===== src/rtl/motor_speed_loop_ctrl.sv =====
// motor_speed_loop_ctrl
// Closed-loop motor speed controller. Once per loop period it samples the
// target and measured RPM, runs a shift-gain PI update with integrator
// anti-windup, and publishes a clamped PWM duty word with a one-cycle strobe.
// Repeated high-duty loops while the motor reads zero speed latch a stall fault.

module motor_speed_loop_ctrl #(
    parameter int LOOP_PERIOD_CYCLES = 1250000,
    parameter int KP_SHIFT           = 2,
    parameter int KI_SHIFT           = 4,
    parameter int INTEG_LIMIT        = 4096,
    parameter int STALL_DUTY         = 256,
    parameter int STALL_LOOPS        = 3
) (
    input  logic       clk_in,
    input  logic       reset_in,
    input  logic       enable_in,
    input  logic [9:0] target_rpm_in,
    input  logic [9:0] actual_rpm_in,
    output logic [9:0] duty_out,
    output logic       duty_valid_out,
    output logic       fault_out
);

    // Period counter sized to hold LOOP_PERIOD_CYCLES-1.
    localparam int CNT_W = (LOOP_PERIOD_CYCLES > 1) ? $clog2(LOOP_PERIOD_CYCLES) : 1;
    localparam logic [CNT_W-1:0] CNT_WRAP = CNT_W'(LOOP_PERIOD_CYCLES - 1);

    // Stall counter only needs to reach STALL_LOOPS before the fault trips.
    localparam int STALL_W = (STALL_LOOPS > 0) ? $clog2(STALL_LOOPS + 1) : 1;
    localparam logic [STALL_W-1:0] STALL_TRIP = STALL_W'(STALL_LOOPS);

    // Integrator bounds, kept one bit wider than the integrator so the
    // unsaturated sum can be compared without overflow.
    localparam logic signed [16:0] INTEG_MAX = 17'(INTEG_LIMIT);
    localparam logic signed [16:0] INTEG_MIN = 17'(-INTEG_LIMIT);

    localparam logic signed [19:0] DUTY_MAX     = 20'sd1023;
    localparam logic        [10:0] STALL_DUTY_W = 11'(STALL_DUTY);

    typedef enum logic [2:0] {
        ST_IDLE   = 3'd0,
        ST_RUN    = 3'd1,
        ST_SAMPLE = 3'd2,
        ST_INTEG  = 3'd3,
        ST_OUTPUT = 3'd4,
        ST_FAULT  = 3'd5
    } state_t;

    state_t              state_q,     state_d;
    logic [CNT_W-1:0]    cnt_q,       cnt_d;
    logic signed [10:0]  err_q,       err_d;
    logic [9:0]          target_q,    target_d;
    logic [9:0]          actual_q,    actual_d;
    logic signed [15:0]  integ_q,     integ_d;
    logic                sat_hi_q,    sat_hi_d;
    logic                sat_lo_q,    sat_lo_d;
    logic [STALL_W-1:0]  stall_cnt_q, stall_cnt_d;
    logic [9:0]          duty_q,      duty_d;
    logic                duty_valid_q, duty_valid_d;
    logic                fault_q,     fault_d;

    // Datapath intermediates
    logic [CNT_W-1:0]    cnt_inc;
    logic signed [16:0]  integ_wide;
    logic signed [15:0]  integ_sat;
    logic                err_pos;
    logic                err_neg;
    logic                integ_hold;
    logic signed [19:0]  prop_ext;
    logic signed [19:0]  prop_term;
    logic signed [19:0]  int_ext;
    logic signed [19:0]  int_term;
    logic signed [19:0]  pi_sum;
    logic [9:0]          duty_clamped;
    logic                clamp_hi;
    logic                clamp_lo;
    logic                stall_hit;
    logic [STALL_W-1:0]  stall_inc;
    logic                stall_trip;
    logic                leave_to_idle;

    // Free-running loop period counter value for the next cycle, wrapping so the period is exact.
    always_comb begin
        cnt_inc = (cnt_q == CNT_WRAP) ? '0 : cnt_q + 1'b1;
    end

    // Integrator candidate: add the latched error and saturate to the symmetric limit;
    // anti-windup holds the integrator when last loop's output clamped in the error's direction.
    always_comb begin
        integ_wide = {integ_q[15], integ_q} + {{6{err_q[10]}}, err_q};
        if (integ_wide > INTEG_MAX) begin
            integ_sat = INTEG_MAX[15:0];
        end else if (integ_wide < INTEG_MIN) begin
            integ_sat = INTEG_MIN[15:0];
        end else begin
            integ_sat = integ_wide[15:0];
        end
        err_pos    = !err_q[10] && (err_q != '0);
        err_neg    = err_q[10];
        integ_hold = (sat_hi_q && err_pos) || (sat_lo_q && err_neg);
    end

    // PI sum with arithmetic shifts (integral term floors toward minus infinity), then clamp to the duty range.
    always_comb begin
        prop_ext     = {{9{err_q[10]}}, err_q};
        prop_term    = prop_ext <<< KP_SHIFT;
        int_ext      = {{4{integ_q[15]}}, integ_q};
        int_term     = int_ext >>> KI_SHIFT;
        pi_sum       = prop_term + int_term;
        duty_clamped = pi_sum[9:0];
        clamp_hi     = 1'b0;
        clamp_lo     = 1'b0;
        if (pi_sum[19]) begin
            duty_clamped = '0;
            clamp_lo     = 1'b1;
        end else if (pi_sum > DUTY_MAX) begin
            duty_clamped = 10'd1023;
            clamp_hi     = 1'b1;
        end
    end

    // Stall detection: driving hard while the tachometer reads zero speed.
    always_comb begin
        stall_hit  = (actual_q == '0) && (target_q != '0) &&
                     ({1'b0, duty_clamped} >= STALL_DUTY_W);
        stall_inc  = stall_cnt_q + 1'b1;
        stall_trip = stall_hit && (stall_inc == STALL_TRIP);
    end

    // Sequencer: next state and next register values; dropping enable abandons any in-flight loop.
    always_comb begin
        state_d      = state_q;
        cnt_d        = cnt_q;
        err_d        = err_q;
        target_d     = target_q;
        actual_d     = actual_q;
        integ_d      = integ_q;
        sat_hi_d     = sat_hi_q;
        sat_lo_d     = sat_lo_q;
        stall_cnt_d  = stall_cnt_q;
        duty_d       = duty_q;
        duty_valid_d = 1'b0;
        fault_d      = fault_q;

        leave_to_idle = (state_q != ST_IDLE) && !enable_in;

        if ((state_q == ST_IDLE) || leave_to_idle) begin
            cnt_d       = '0;
            err_d       = '0;
            target_d    = '0;
            actual_d    = '0;
            integ_d     = '0;
            sat_hi_d    = 1'b0;
            sat_lo_d    = 1'b0;
            stall_cnt_d = '0;
            duty_d      = '0;
            fault_d     = 1'b0;
            state_d     = ((state_q == ST_IDLE) && enable_in) ? ST_RUN : ST_IDLE;
        end else begin
            case (state_q)
                ST_RUN: begin
                    cnt_d = cnt_inc;
                    if (cnt_q == CNT_WRAP) begin
                        state_d = ST_SAMPLE;
                    end
                end
                ST_SAMPLE: begin
                    cnt_d    = cnt_inc;
                    target_d = target_rpm_in;
                    actual_d = actual_rpm_in;
                    err_d    = $signed({1'b0, target_rpm_in}) - $signed({1'b0, actual_rpm_in});
                    state_d  = ST_INTEG;
                end
                ST_INTEG: begin
                    cnt_d = cnt_inc;
                    if (!integ_hold) begin
                        integ_d = integ_sat;
                    end
                    state_d = ST_OUTPUT;
                end
                ST_OUTPUT: begin
                    cnt_d    = cnt_inc;
                    sat_hi_d = clamp_hi;
                    sat_lo_d = clamp_lo;
                    if (stall_trip) begin
                        stall_cnt_d = '0;
                        integ_d     = '0;
                        duty_d      = '0;
                        fault_d     = 1'b1;
                        state_d     = ST_FAULT;
                    end else begin
                        stall_cnt_d  = stall_hit ? stall_inc : '0;
                        duty_d       = duty_clamped;
                        duty_valid_d = 1'b1;
                        state_d      = ST_RUN;
                    end
                end
                ST_FAULT: begin
                    cnt_d   = '0;
                    integ_d = '0;
                    duty_d  = '0;
                    fault_d = 1'b1;
                end
                default: begin
                    state_d = ST_IDLE;
                end
            endcase
        end
    end

    // State and datapath registers, cleared asynchronously by reset.
    always_ff @(posedge clk_in or posedge reset_in) begin
        if (reset_in) begin
            state_q      <= ST_IDLE;
            cnt_q        <= '0;
            err_q        <= '0;
            target_q     <= '0;
            actual_q     <= '0;
            integ_q      <= '0;
            sat_hi_q     <= 1'b0;
            sat_lo_q     <= 1'b0;
            stall_cnt_q  <= '0;
            duty_q       <= '0;
            duty_valid_q <= 1'b0;
            fault_q      <= 1'b0;
        end else begin
            state_q      <= state_d;
            cnt_q        <= cnt_d;
            err_q        <= err_d;
            target_q     <= target_d;
            actual_q     <= actual_d;
            integ_q      <= integ_d;
            sat_hi_q     <= sat_hi_d;
            sat_lo_q     <= sat_lo_d;
            stall_cnt_q  <= stall_cnt_d;
            duty_q       <= duty_d;
            duty_valid_q <= duty_valid_d;
            fault_q      <= fault_d;
        end
    end

    assign duty_out       = duty_q;
    assign duty_valid_out = duty_valid_q;
    assign fault_out      = fault_q;

endmodule


===== config.mk =====
export PLATFORM = asap7
export DESIGN_NAME = motor_speed_loop_ctrl
export DESIGN_NICKNAME = d
export VERILOG_FILES = /design/src/rtl/motor_speed_loop_ctrl.sv
export SDC_FILE = /design/constraint.sdc
export NUM_CORES = 1
export LEC_CHECK = 0
export ABC_AREA = 1
export ABC_CLOCK_PERIOD_IN_PS = 702
export BUFFER_PORTS_ARGS = -buffer_cell BUFx2_ASAP7_75t_R
export CAP_MARGIN = 0
export CORE_ASPECT_RATIO = 0.9
export CORE_MARGIN = 0.5
export CORE_UTILIZATION = 55
export CORNER = TC
export CTS_BUF_LIST = BUFx4_ASAP7_75t_R BUFx8_ASAP7_75t_R
export DETAILED_ROUTE_END_ITERATION = 6
export PLACE_DENSITY = 0.76
export SYNTH_ARGS = -nofsm -noshare
export SYNTH_HDL_FRONTEND = slang
export SYNTH_SLANG_ARGS = --single-unit

===== constraint.sdc =====
# times in ps, capacitances in fF
create_clock -name clk_in -period 702 [get_ports clk_in]
set_input_delay 35.1 -clock clk_in [delete_from_list [all_inputs] [get_ports clk_in]]
set_output_delay 35.1 -clock clk_in [all_outputs]
set_load 1 [all_outputs]

==> summary.txt, run 1 <==
STA
  • Final hold viol count: 0
  • Fmax: about 1.6 GHz
  • Setup TNS Final: 0 ps
  • Final setup viols: 0
  • Slew HR: 0.270
  • Max-slew violations: 0
  • Period minus WS final: 610 ps
  • Clock Skew: between 4 and 5 ps
  • Final cycle utilization of the critical path: 0.869
  • Worst Max-Slew Pin Slew: 234 ps
  • Hold WS: 4.04 ps
  • RSZ-0062 raised after global routing: false

Power and ir drop
  • Pleak: 76.0 nW
  • PD cells: 3980 nW/um2
  • Peak VDD IR: 0.00152 V
  • Total Power: about 0.44 mW

Setup path
  • Largest stage delay, worst path: 106 ps
  • Cell mode on critical path: OAI21x1
  • Worst EP required: 751 ps
  • CP Class: flop to flop
  • Slowest library cell on the worst path: DFFASRHQNx1
  • Critical Path Start Type: flop
  • Crit-path max FO: 9
  • Critical Path AT: 659 ps
  • Crit. End Element: flop
  • Critical Path, Cell by Cell: XOR2x1, NAND2x2, OAI21x1, INVx2, AOI21x1, OAI21x1, INVx1, AO21x1, FAx1, OAI21x1, NOR2x2, NAND2x2, NOR2x1, AOI21x1, NAND2x1, OAI21x1, BUFx3, AOI21x1, NOR2x2

GRT
  • Grt total ovfl: 0
  • Largest net degree at the start of global routing: 67
  • GRT Overall Usage: 0.114
  • Vias in the first global route: around 6,400
  • First-pass GRT wire length: around 3 mm

Drt
  • WL/cell: 1.82 um
  • Post-route DRC: 0
  • Post-DRT Antenna Nets: 0
  • First-pass DRT Iterations: 4
  • DR iter-0 viols: 161
  • Vias: between 6,000 and 7,000
  • Final Routed Wirelength: 1.88 mm
  • Via density: 6.72

Die
  • Rows: 47
  • Height of the chip: roughly 14 um
  • IO Count: 35
  • Initial Util: 0.559
  • DIE AREA: 210 um2
  • Core area: roughly 180 um2
  • Die Wd: 15.2 um

Final layout
  • ANT cells: 0
  • Area Growth Syn to Fin: 9.22%
  • Nets: 962
  • Final core utilization: 0.610
  • Fillers: 986
  • Layout cell share with drive strength beyond 1: 0.200

Logic synthesis
  • Synthesized netlist cell count: 806
  • Compound-Gate Fraction of Synth Area: 0.211
  • Xor and xnor area share after synthesis: 0.0662
  • Register area share after synthesis: 0.321
  • Top_reg_cell synth: DFFASRHQNx1
  • Synth Register Bits: between 80 and 90
  • Mapped Avg Cell Area: 0.124 um2
  • Synth unique cells: 40
  • Adder-Cell Fraction of Synth Area: 0.0269
  • Asr flop ratio synth: 1.00
  • Largest family of logic cells by synthesized area: simple AND/OR/NAND/NOR gates
  • Synthesized area: 100 um2
  • Simple-gate share of the synthesized area: 0.262
  • Ys Warns: 1

Place
  • IO Port Bufs: 34
  • Detail Placement HPWL: between 1 and 1.5 mm
  • Routability cong.: slightly above 0.6

Hold path
  • HP Class: input pin to async pin

Outcome
  • Status: completed

Run
  • Max-cap violations: 0

Clock network
  • Cts bufs inserted: 9
  • Maximum clock insertion buffer count: 2
  • Clk sinks: 85
  • Resized Gates After CTS: 0
  • CTS tree: done
  • CTS Root Cell: BUFx4
  • H-tree level count: 3
  • Worst skew pair latency: 66 ps
  • Clock slew at reported path FFs: 27 ps
[flip-flops by register name, summed over array words and instances, names as in the netlist, 2 cells and up]
signal,cells
actual_q,10
cnt_q,21
duty_out,10
err_q,11
integ_q,14
stall_cnt_q,2
state_q,3
target_q,10
[final cells by class]
cell class / instances / area, um2 / share of cell area
inverters: 178 / 7.86 / 0.0718
clock inverters: 6 / 0.656 / 0.00599
tie cells: 85 / 3.72 / 0.0339
multi-input cells: 509 / 56.8 / 0.518
clock buffers: 10 / 1.02 / 0.00932
well taps: 94 / 2.74 / 0.0250
repair buffers: 61 / 4.53 / 0.0414
flip-flops and latches: 85 / 32.2 / 0.294
[worst max-delay path: cells and delay by family, from the launching register on]
kind / cells / cell delay (ps)
compound gates: 8 / 190
fa+ha+maj: 1 / 60
flops: 1 / 106
simple gates: 6 / 103
xor+xnor: 1 / 53
buf+inv: 3 / 74
[power breakdown]
group	internal (mW)	leakage [nW]	switching [mW]
Combinational	0.0870	61.9	0.139
Clock	0.0290	1.67	0.0519
Sequential	0.109	12.4	0.0201
Total	0.225	76.0	0.211
[per-layer routing]
| layer | vias to the layer above | global-route usage | wire length, um |
|---|---|---|---|
| M1 | 2707 | - | - |
| M2 | 3813 | 0.294 | 728 |
| M3 | 363 | 0.222 | 926 |
| M4 | 24 | 0.0305 | 198 |
| M5 | 0 | 0.0149 | 22 |
| M6 | 0 | 0 | 0 |
| M7 | - | 0 | 0 |
[cells in the mapped netlist (3+ instances only)]
cell type,instances,area share
NAND2x1,64,0.056
OA21x2,10,0.010
AO32x1,33,0.038
AND2x2,20,0.017
OA211x2,5,0.0058
NOR3x1,7,0.011
AND3x1,30,0.026
DFFASRHQNx1,85,0.32
AO21x1,26,0.023
OR2x2,6,0.0052
FAx1,10,0.020
NAND3x1,12,0.019
AOI21x1,52,0.060
OR4x1,7,0.0071
AOI22x1,4,0.0058
NAND2x2,8,0.012
MAJx2,5,0.0065
INVx1,175,0.076
XNOR2x2,14,0.022
BUFx3,4,0.0035
NOR2x1,80,0.070
BUFx6f,11,0.016
XOR2x2,23,0.037
BUFx2,15,0.011
AND4x1,5,0.0051
OAI21x1,51,0.059
AO22x1,3,0.0039
NOR2x2,15,0.022
OR3x1,9,0.0079
[cell usage in the layout, fill, tap and decap left out, types with 12 or more instances in the layout]
master / synthesis / final
XOR2x2: 23 / 23
OAI21x1: 51 / 51
AO32x1: 33 / 33
AND3x1: 30 / 30
AO21x1: 26 / 26
AOI21x1: 52 / 52
INVx1: 175 / 174
BUFx2: 15 / 55
NAND2x1: 64 / 64
XNOR2x2: 14 / 14
NOR2x1: 80 / 80
NAND3x1: 12 / 12
NOR2x2: 15 / 15
TIEHIx1: 1 / 85
DFFASRHQNx1: 85 / 85
AND2x2: 20 / 20
[logic make-up (layout without fill, tap and decap cells)]
logic type / Yosys count / count (layout)
other: 1 / 85
and+or+nand+nor: 266 / 266
xor gates and xnor gates: 41 / 41
DFF: 85 / 85
buffers and inverters: 211 / 255
AOI/OAI and AO/OA: 187 / 187
adders and majority gates: 15 / 15
[path summary, 6_finish.rpt]
check	startpoint	depth (start not counted)	end	slack, ps
setup reg to reg	err_q[5]	19	integ_q[7]	92
hold / removal	reset_in	3	duty_out[2]	4
max in group asynchronous	reset_in	4	integ_q[8]	548
min in group clk_in	actual_rpm_in[8]	3	actual_q[8]	8
setup / recovery	err_q[5]	19	integ_q[7]	92
hold reg to reg	cnt_q[11]	1	cnt_q[11]	57
[stage by stage]
| step | worst slack [ps] | cell area, um2 | cells |
|---|---|---|---|
| 6_report | 91.9 | 110 | 1028 |
| 2_1_floorplan | 115 | 104 | 890 |
| 3_5_place_dp | 94.4 | 106 | 991 |
| 3_3_place_gp | 97.9 | 106 | 991 |
| 4_1_cts | 94.8 | 110 | 1028 |
| 5_1_grt | 63.0 | 110 | 1028 |
[what timing repair did]
action	in CTS	in global routing
hold buffers	21	0
endpoints found under the hold margin	39	0
setup buffers	0	0
Note: power is estimated with default switching activity, not from simulation.
==> run 2: changes to the inputs <==
ABC_AREA = unset   (was 1)
HOLD_SLACK_MARGIN = 5.0   (was unset)
==> run 2 against run 1 <==
Sequential power fell by 38%. Global-route usage rose by 0.13 points. Worst setup slack worse by 71 ps. Register-to-register slack worse by 71 ps. Non-clock buffer count rose by 28. Synthesized area shrank 15%. Die area shrank 14%.
==> summary.txt, run 2 <==
Drt
  • First-pass DRT Iterations: 4
  • Post-DRT Antenna Nets: 0
  • WL/cell: 2.01 um
  • Post-route DRC: 0
  • Final Routed Wirelength: 1.67 mm
  • Vias: 6,202
  • Via density: 7.45
  • DR iter-0 viols: approximately 110

Setup path
  • Critical Path Start Type: flop
  • CP Class: flop to flop
  • Worst EP required: 753 ps
  • Critical Path AT: roughly 730 ps
  • Crit. End Element: flop
  • Crit-path max FO: 10
  • Register-to-register setup slack: 21 ps

Place
  • IO Port Bufs: 34
  • Dpl cells: 780
  • Detail Placement HPWL: 1.24 mm
  • Placed instance area: 92.8 um2
  • Routability cong.: about 0.57
  • Pre-CTS setup slack: 4.93 ps

Logic synthesis
  • Synth unique cells: 39
  • Synthesized netlist cell count: 596
  • Mapped Avg Cell Area: 0.143 um2
  • Synth Register Bits: 85
  • Synth top cells by count: 85 x DFFASRHQNx1, 70 x INVx1, 41 x NAND2x1
  • Top cell type's share of synthesized area: 0.377
  • Asr flop ratio synth: 1.00
  • Count leader, synth: DFFASRHQNx1
  • Dominant cell type by area after synthesis: DFFASRHQNx1
  • Top cells by area, synth: DFFASRHQNx1 38%, XNOR2x2 5.4%, OAI22x1 4.6%
  • Register area share after synthesis: 0.377
  • Ys Warns: 1
  • Synthesized area: between 80 and 90 um2
  • Top_reg_cell synth: DFFASRHQNx1

STA
  • Worst Max-Slew Pin Slew: 234 ps
  • Slew HR: 0.270
  • Final worst slack: between 20 and 25 ps
  • Max-slew violations: 0
  • Clock Skew: between 4 and 5 ps
  • Final cycle utilization of the critical path: 0.970
  • Final setup viols: 0
  • Period minus WS final: between 600 and 700 ps
  • Fmax: 1.47 GHz
  • Final hold viol count: 0

Power and ir drop
  • PD cells: 2170 nW/um2
  • Pleak: ~75 nW
  • Clock Power Share: 0.411
  • Sw frac: 0.390
  • P_sw: roughly 0.083 mW
  • Peak VDD IR: 0.000936 V
  • Combinational share of power: 0.214
  • Pint: 0.129 mW
  • Sequential share of power: 0.374

Die
  • DIE AREA: 181 um2
  • Height of the chip: between 10 and 15 um
  • Die Wd: 14.1 um
  • Core area: around 150 um2
  • Initial Util: 0.563
  • IO Count: 35
  • Rows: 43

Run
  • Max-cap violations: 0

GRT
  • Grt total ovfl: 0
  • Largest net degree at the start of global routing: 46
  • First-pass GRT wire length: 2.67 mm
  • GRT Overall Usage: 0.116
  • Vias in the first global route: 5,568

Final layout
  • Max FFs per register: 21
  • Largest register by flop count: cnt_q
  • Nets: just under 800
  • ANT cells: 0
  • Layout cell share with drive strength beyond 1: 0.365
  • Leading registers by flop count: cnt_q x21, integ_q x14, err_q x11
  • Final Non-Filler Cells: 832
  • Area Growth Syn to Fin: 14.1%
  • Most frequent cells in the layout: 85 x DFFASRHQNx1, 85 x TIEHIx1, 69 x INVx1, 66 x BUFx2, 41 x NAND2x1
  • Fillers: 759
  • Final Instance Area: 97.5 um2

Outcome
  • Status: completed

Clock network
  • CTS tree: done
  • Cts bufs inserted: 9
  • Worst skew pair latency: 68 ps
  • Clock slew at reported path FFs: ~28 ps
  • H-tree level count: 3
  • Maximum clock insertion buffer count: 2
  • Clk sinks: 85
  • CTS Root Cell: BUFx4

Hold path
  • HP Class: input pin to flop
-- run 2: cell types whose count changed after synthesis, sizes merged, moves of 13 or more --
cell	change
INV	-106
NOR2	-90
AOI21	-46
OAI21	-38
NAND2	-31
OAI22	+25
OA21	+15
AND4	+14
AO21	-14
OR2	+14
XNOR2	+14
MAJ	+13
-- run 2: path summary, 6_finish.rpt --
kind / startpoint / end / depth (start not counted)
worst min-delay path: actual_rpm_in[2] / actual_q[2] / 4
max in group asynchronous: reset_in / integ_q[1] / 4
worst min register to register: sat_hi_q / sat_hi_q / 1
worst max register to register: err_q[1] / integ_q[7] / 20
worst max-delay path: err_q[1] / integ_q[7] / 20
min in group asynchronous: reset_in / target_q[3] / 3
-- run 2: final cells by class --
type / count / area, um2 / share of cell area
inverters: 72 / 3.19 / 0.0327
clock inverters: 6 / 0.758 / 0.00778
flip-flops and latches: 85 / 32.2 / 0.330
clock buffers: 10 / 1.09 / 0.0112
multi-input cells: 399 / 47.2 / 0.484
tie cells: 85 / 3.72 / 0.0381
repair buffers: 89 / 6.82 / 0.0700
well taps: 86 / 2.51 / 0.0257
-- run 2: worst max-delay path, cell delays in order, from the launching register on --
cell and delay, ps:
DFFASRHQNx1 79, OA211x2 51, AOI211x1 30, AOI211x1 49, AND4x1 35, NOR3x1 21, NAND2x1 14, OA211x2 36
OA21x2 25, NOR2x1 16, INVx1 15, FAx1 22, INVx1 21, FAx1 42, BUFx3 28, AND3x1 24
OA21x2 23, NOR2x1 11, OR4x1 52, NAND3x2 37, AO22x2 28
-- run 2: stage by stage --
stage	power (mW)	setup TNS (ps)	hold slack (ps)	utilization
floorplan	0.117	0	41.7	-
global placement	0.123	0	55.7	0.612
detailed placement	0.124	0	56.7	0.612
CTS	0.212	0	5.13	0.636
global route	0.220	-52.0	5.83	0.643
finish	0.212	0	9.83	0.643
-- run 2: repair_timing --
| item | 4_1_cts | 5_1_grt |
|---|---|---|
| gates resized for setup | 0 | 1 |
| hold buffers | 24 | 8 |
| hold endpoints to repair | 35 | 8 |
| endpoints found under the setup margin | 0 | 10 |
| setup buffers | 0 | 4 |
-- run 2: power by group through the flow --
stage	logic (mW)	clock network [mW]	registers, mW
floorplan	0.0352	0	0.0822
global placement	0.0412	0	0.0821
detailed placement	0.0417	0	0.0821
CTS	0.0440	0.0882	0.0794
global route	0.0476	0.0926	0.0794
finish	0.0454	0.0872	0.0794
-- run 2: layer usage --
layer,wire [um],track usage,vias to the layer above
M7,0,0,-
M6,5,0,0
M5,15,0.0175,2
M4,181,0.0330,20
M3,851,0.231,382
M2,619,0.287,3538
M1,-,-,2260
-- run 2: cell families after synthesis --
kind of cell / after synthesis / share of synthesized area
AND/OR/NAND/NOR: 184 / 0.204
AO/OA/AOI/OAI: 137 / 0.202
buffers and inverters: 111 / 0.0717
flip-flops: 85 / 0.377
XOR/XNOR: 50 / 0.0940
adder cells (fa/ha/maj): 28 / 0.0515
other: 1 / 0.000512
==> run 3: changes to the inputs <==
CORE_MARGIN = unset   (was 0.5)
CORE_UTILIZATION = 60   (was 55)
PLACE_DENSITY = 0.81   (was 0.76)
==> run 3 against run 2 <==
Clock skew is 0.70 ps higher. Critical path depth stayed put. First-iteration DRC count is 36% higher. Worst hold slack worse by 1.8 ps. Combinational power hardly changed. Core utilization is 6.2 points higher. Global-route usage is 0.81 points lower.
==> summary.txt, run 3 (same netlist as run 2, synthesis figures left out) <==
Outcome
  • Status: completed

Hold path
  • HP Start: target_rpm_in[2]
  • Hold Path Sink: target_q[2]
  • HP Class: input pin to flop
  • Hold Crit Depth: 3

Drt
  • Post-route DRC: 0
  • M4 routed WL: roughly 180 um
  • Vias: 6,217
  • DR WL M3: just under 900 um
  • M2 wire length: roughly 600 um
  • Via density: 7.49
  • DR iter-0 viols: 154
  • Final Routed Wirelength: 1.69 mm
  • Post-DRT Antenna Nets: 0
  • First-pass DRT Iterations: 4
  • WL/cell: 2.04 um

Setup path
  • CP Depth: 20
  • Worst EP required: 752 ps
  • Reg2reg end: integ_q[7]
  • Critical Path AT: ~730 ps
  • CP bufs+invs: 3
  • CP Class: flop to flop
  • Slowest library cell on the worst path: DFFASRHQNx1
  • Crit. End Element: flop
  • Largest stage delay, worst path: approximately 81 ps
  • Crit-path max FO: 10
  • Critical Path, Cell by Cell: OA211x2, AOI211x1, AOI211x1, AND4x1, NOR3x1, NAND2x1, OA211x2, OA21x2, NOR2x1, INVx1, FAx1, INVx1, FAx1, BUFx3, AND3x1, OA21x2, NOR2x1, OR4x1, NAND3x2, AO22x2
  • Top delay family on crit path: compound AO/OA/AOI/OAI gates
  • Critical Path Start Type: flop
  • R2R cell count: 20
  • Register-to-register setup slack: 20 ps
  • RR Startpoint: integ_q[1]

GRT
  • Largest net degree at the start of global routing: a little over 60
  • GRT Overall Usage: 0.108
  • First-pass GRT wire length: 2.74 mm
  • Grt total ovfl: 0
  • Vias in the first global route: approximately 5,600

Power and ir drop
  • PD cells: 2160 nW/um2
  • Peak VDD IR: 0.00114 V
  • Pleak: 75.8 nW

Final layout
  • Final Non-Filler Cells: 830
  • ANT cells: 0
  • Layout cell share with drive strength beyond 1: 0.366
  • Largest register by flop count: cnt_q
  • Leading registers by flop count: cnt_q x21, integ_q x14, err_q x11
  • Area Growth Syn to Fin: 14.4%
  • Most frequent cells in the layout: 85 x DFFASRHQNx1, 85 x TIEHIx1, 69 x INVx1, 66 x BUFx2, 41 x NAND2x1
  • Final Instance Area: 97.8 um2
  • Max FFs per register: 21
  • Nets: just under 800

Die
  • DIE AREA: 194 um2
  • Initial Util: 0.616
  • Rows: 41
  • Height of the chip: 13.3 um
  • IO Count: 35
  • Core area: 139 um2
  • Die Wd: roughly 15 um

Clock network
  • Worst skew pair latency: ~67 ps
  • CTS Root Cell: BUFx4
  • Clock slew at reported path FFs: 30 ps
  • Cts bufs inserted: 9
  • Maximum clock insertion buffer count: 2
  • CTS tree: done
  • H-tree level count: 3
  • Clk sinks: 85

STA
  • Max-slew violations: 0
  • Fmax: around 1.5 GHz
  • Clock Skew: 5.70 ps
  • Period minus WS final: 682 ps
  • Worst Max-Slew Pin Slew: 243 ps
  • Slew HR: 0.240
  • Final hold viol count: 0
  • Final setup viols: 0
  • Final cycle utilization of the critical path: 0.972
  • Final worst slack: 19.7 ps

Place
  • Pre-CTS setup slack: 10.3 ps
  • IO Port Bufs: 34
  • Dpl cells: 777
  • Routability cong.: 0.597
  • Placed instance area: approximately 93 um2
  • Detail Placement HPWL: 1.27 mm

Run
  • Max-cap violations: 0
==> run 3: what timing repair did <==
| action | CTS | global route |
|---|---|---|
| endpoints found under the setup margin | 0 | 10 |
| endpoints found under the hold margin | 47 | 5 |
| hold buffers | 27 | 5 |
| setup buffers | 0 | 5 |
| resized for setup | 0 | 1 |
==> run 3: how the worst max path moves through the flow <==
stage	endpoint	slack, ps	start
after floorplan	integ_q[10]	34	err_q[1]
after global placement	integ_q[2]	30	integ_q[2]
after global routing	integ_q[7]	-4	integ_q[1]
after CTS	integ_q[7]	4	integ_q[2]
final	integ_q[7]	20	integ_q[1]
after detailed placement	integ_q[7]	10	integ_q[2]
==> run 3: per-stage QoR <==
stage	power (mW)	setup TNS [ps]	utilization	hold slack [ps]
final	0.211	0	0.705	8.02
after global routing	0.219	-14.1	0.705	5.05
after CTS	0.211	0	0.698	5.04
after detailed placement	0.124	0	0.669	56.5
after global placement	0.123	0	0.669	55.6
after floorplan	0.117	0	-	41.7
==> run 3: layer usage <==
metal	up-vias	GRT usage	part of all wire
M1	2263	-	-
M2	3499	0.250	0.35
M3	432	0.231	0.52
M4	23	0.0258	0.11
M5	0	0.0172	0.013
M6	0	0	0
M7	-	0	0
==> run 3: area by class of cell <==
| class | count | area [um2] |
|---|---|---|
| multi-input combinational | 399 | 47.2 |
| fill | 635 | 40.9 |
| sequential | 85 | 32.2 |
| timing repair buffer | 91 | 7.00 |
| tie | 85 | 3.72 |
| inverter | 72 | 3.19 |
| tap | 82 | 2.39 |
| clock inverter | 7 | 1.14 |
| clock buffer | 9 | 0.919 |
==> run 3: worst register-to-register path, stage by stage, from the launching register on <==
cell,delay [ps]
DFFASRHQNx1,81
OA211x2,50
AOI211x1,29
AOI211x1,52
AND4x1,38
NOR3x1,22
NAND2x1,14
OA211x2,37
OA21x2,25
NOR2x1,16
INVx1,15
FAx1,23
INVx1,21
FAx1,42
BUFx3,28
AND3x1,25
OA21x2,23
NOR2x1,9
OR4x1,52
NAND3x2,35
AO22x2,29
==> run 3: report_power, final <==
group	switching [mW]	total, mW	leakage, nW	internal, mW
registers	0.000955	0.0793	12.0	0.0784
clock network	0.0571	0.0866	1.94	0.0294
logic	0.0269	0.0453	61.9	0.0184
total	0.0850	0.211	75.8	0.126
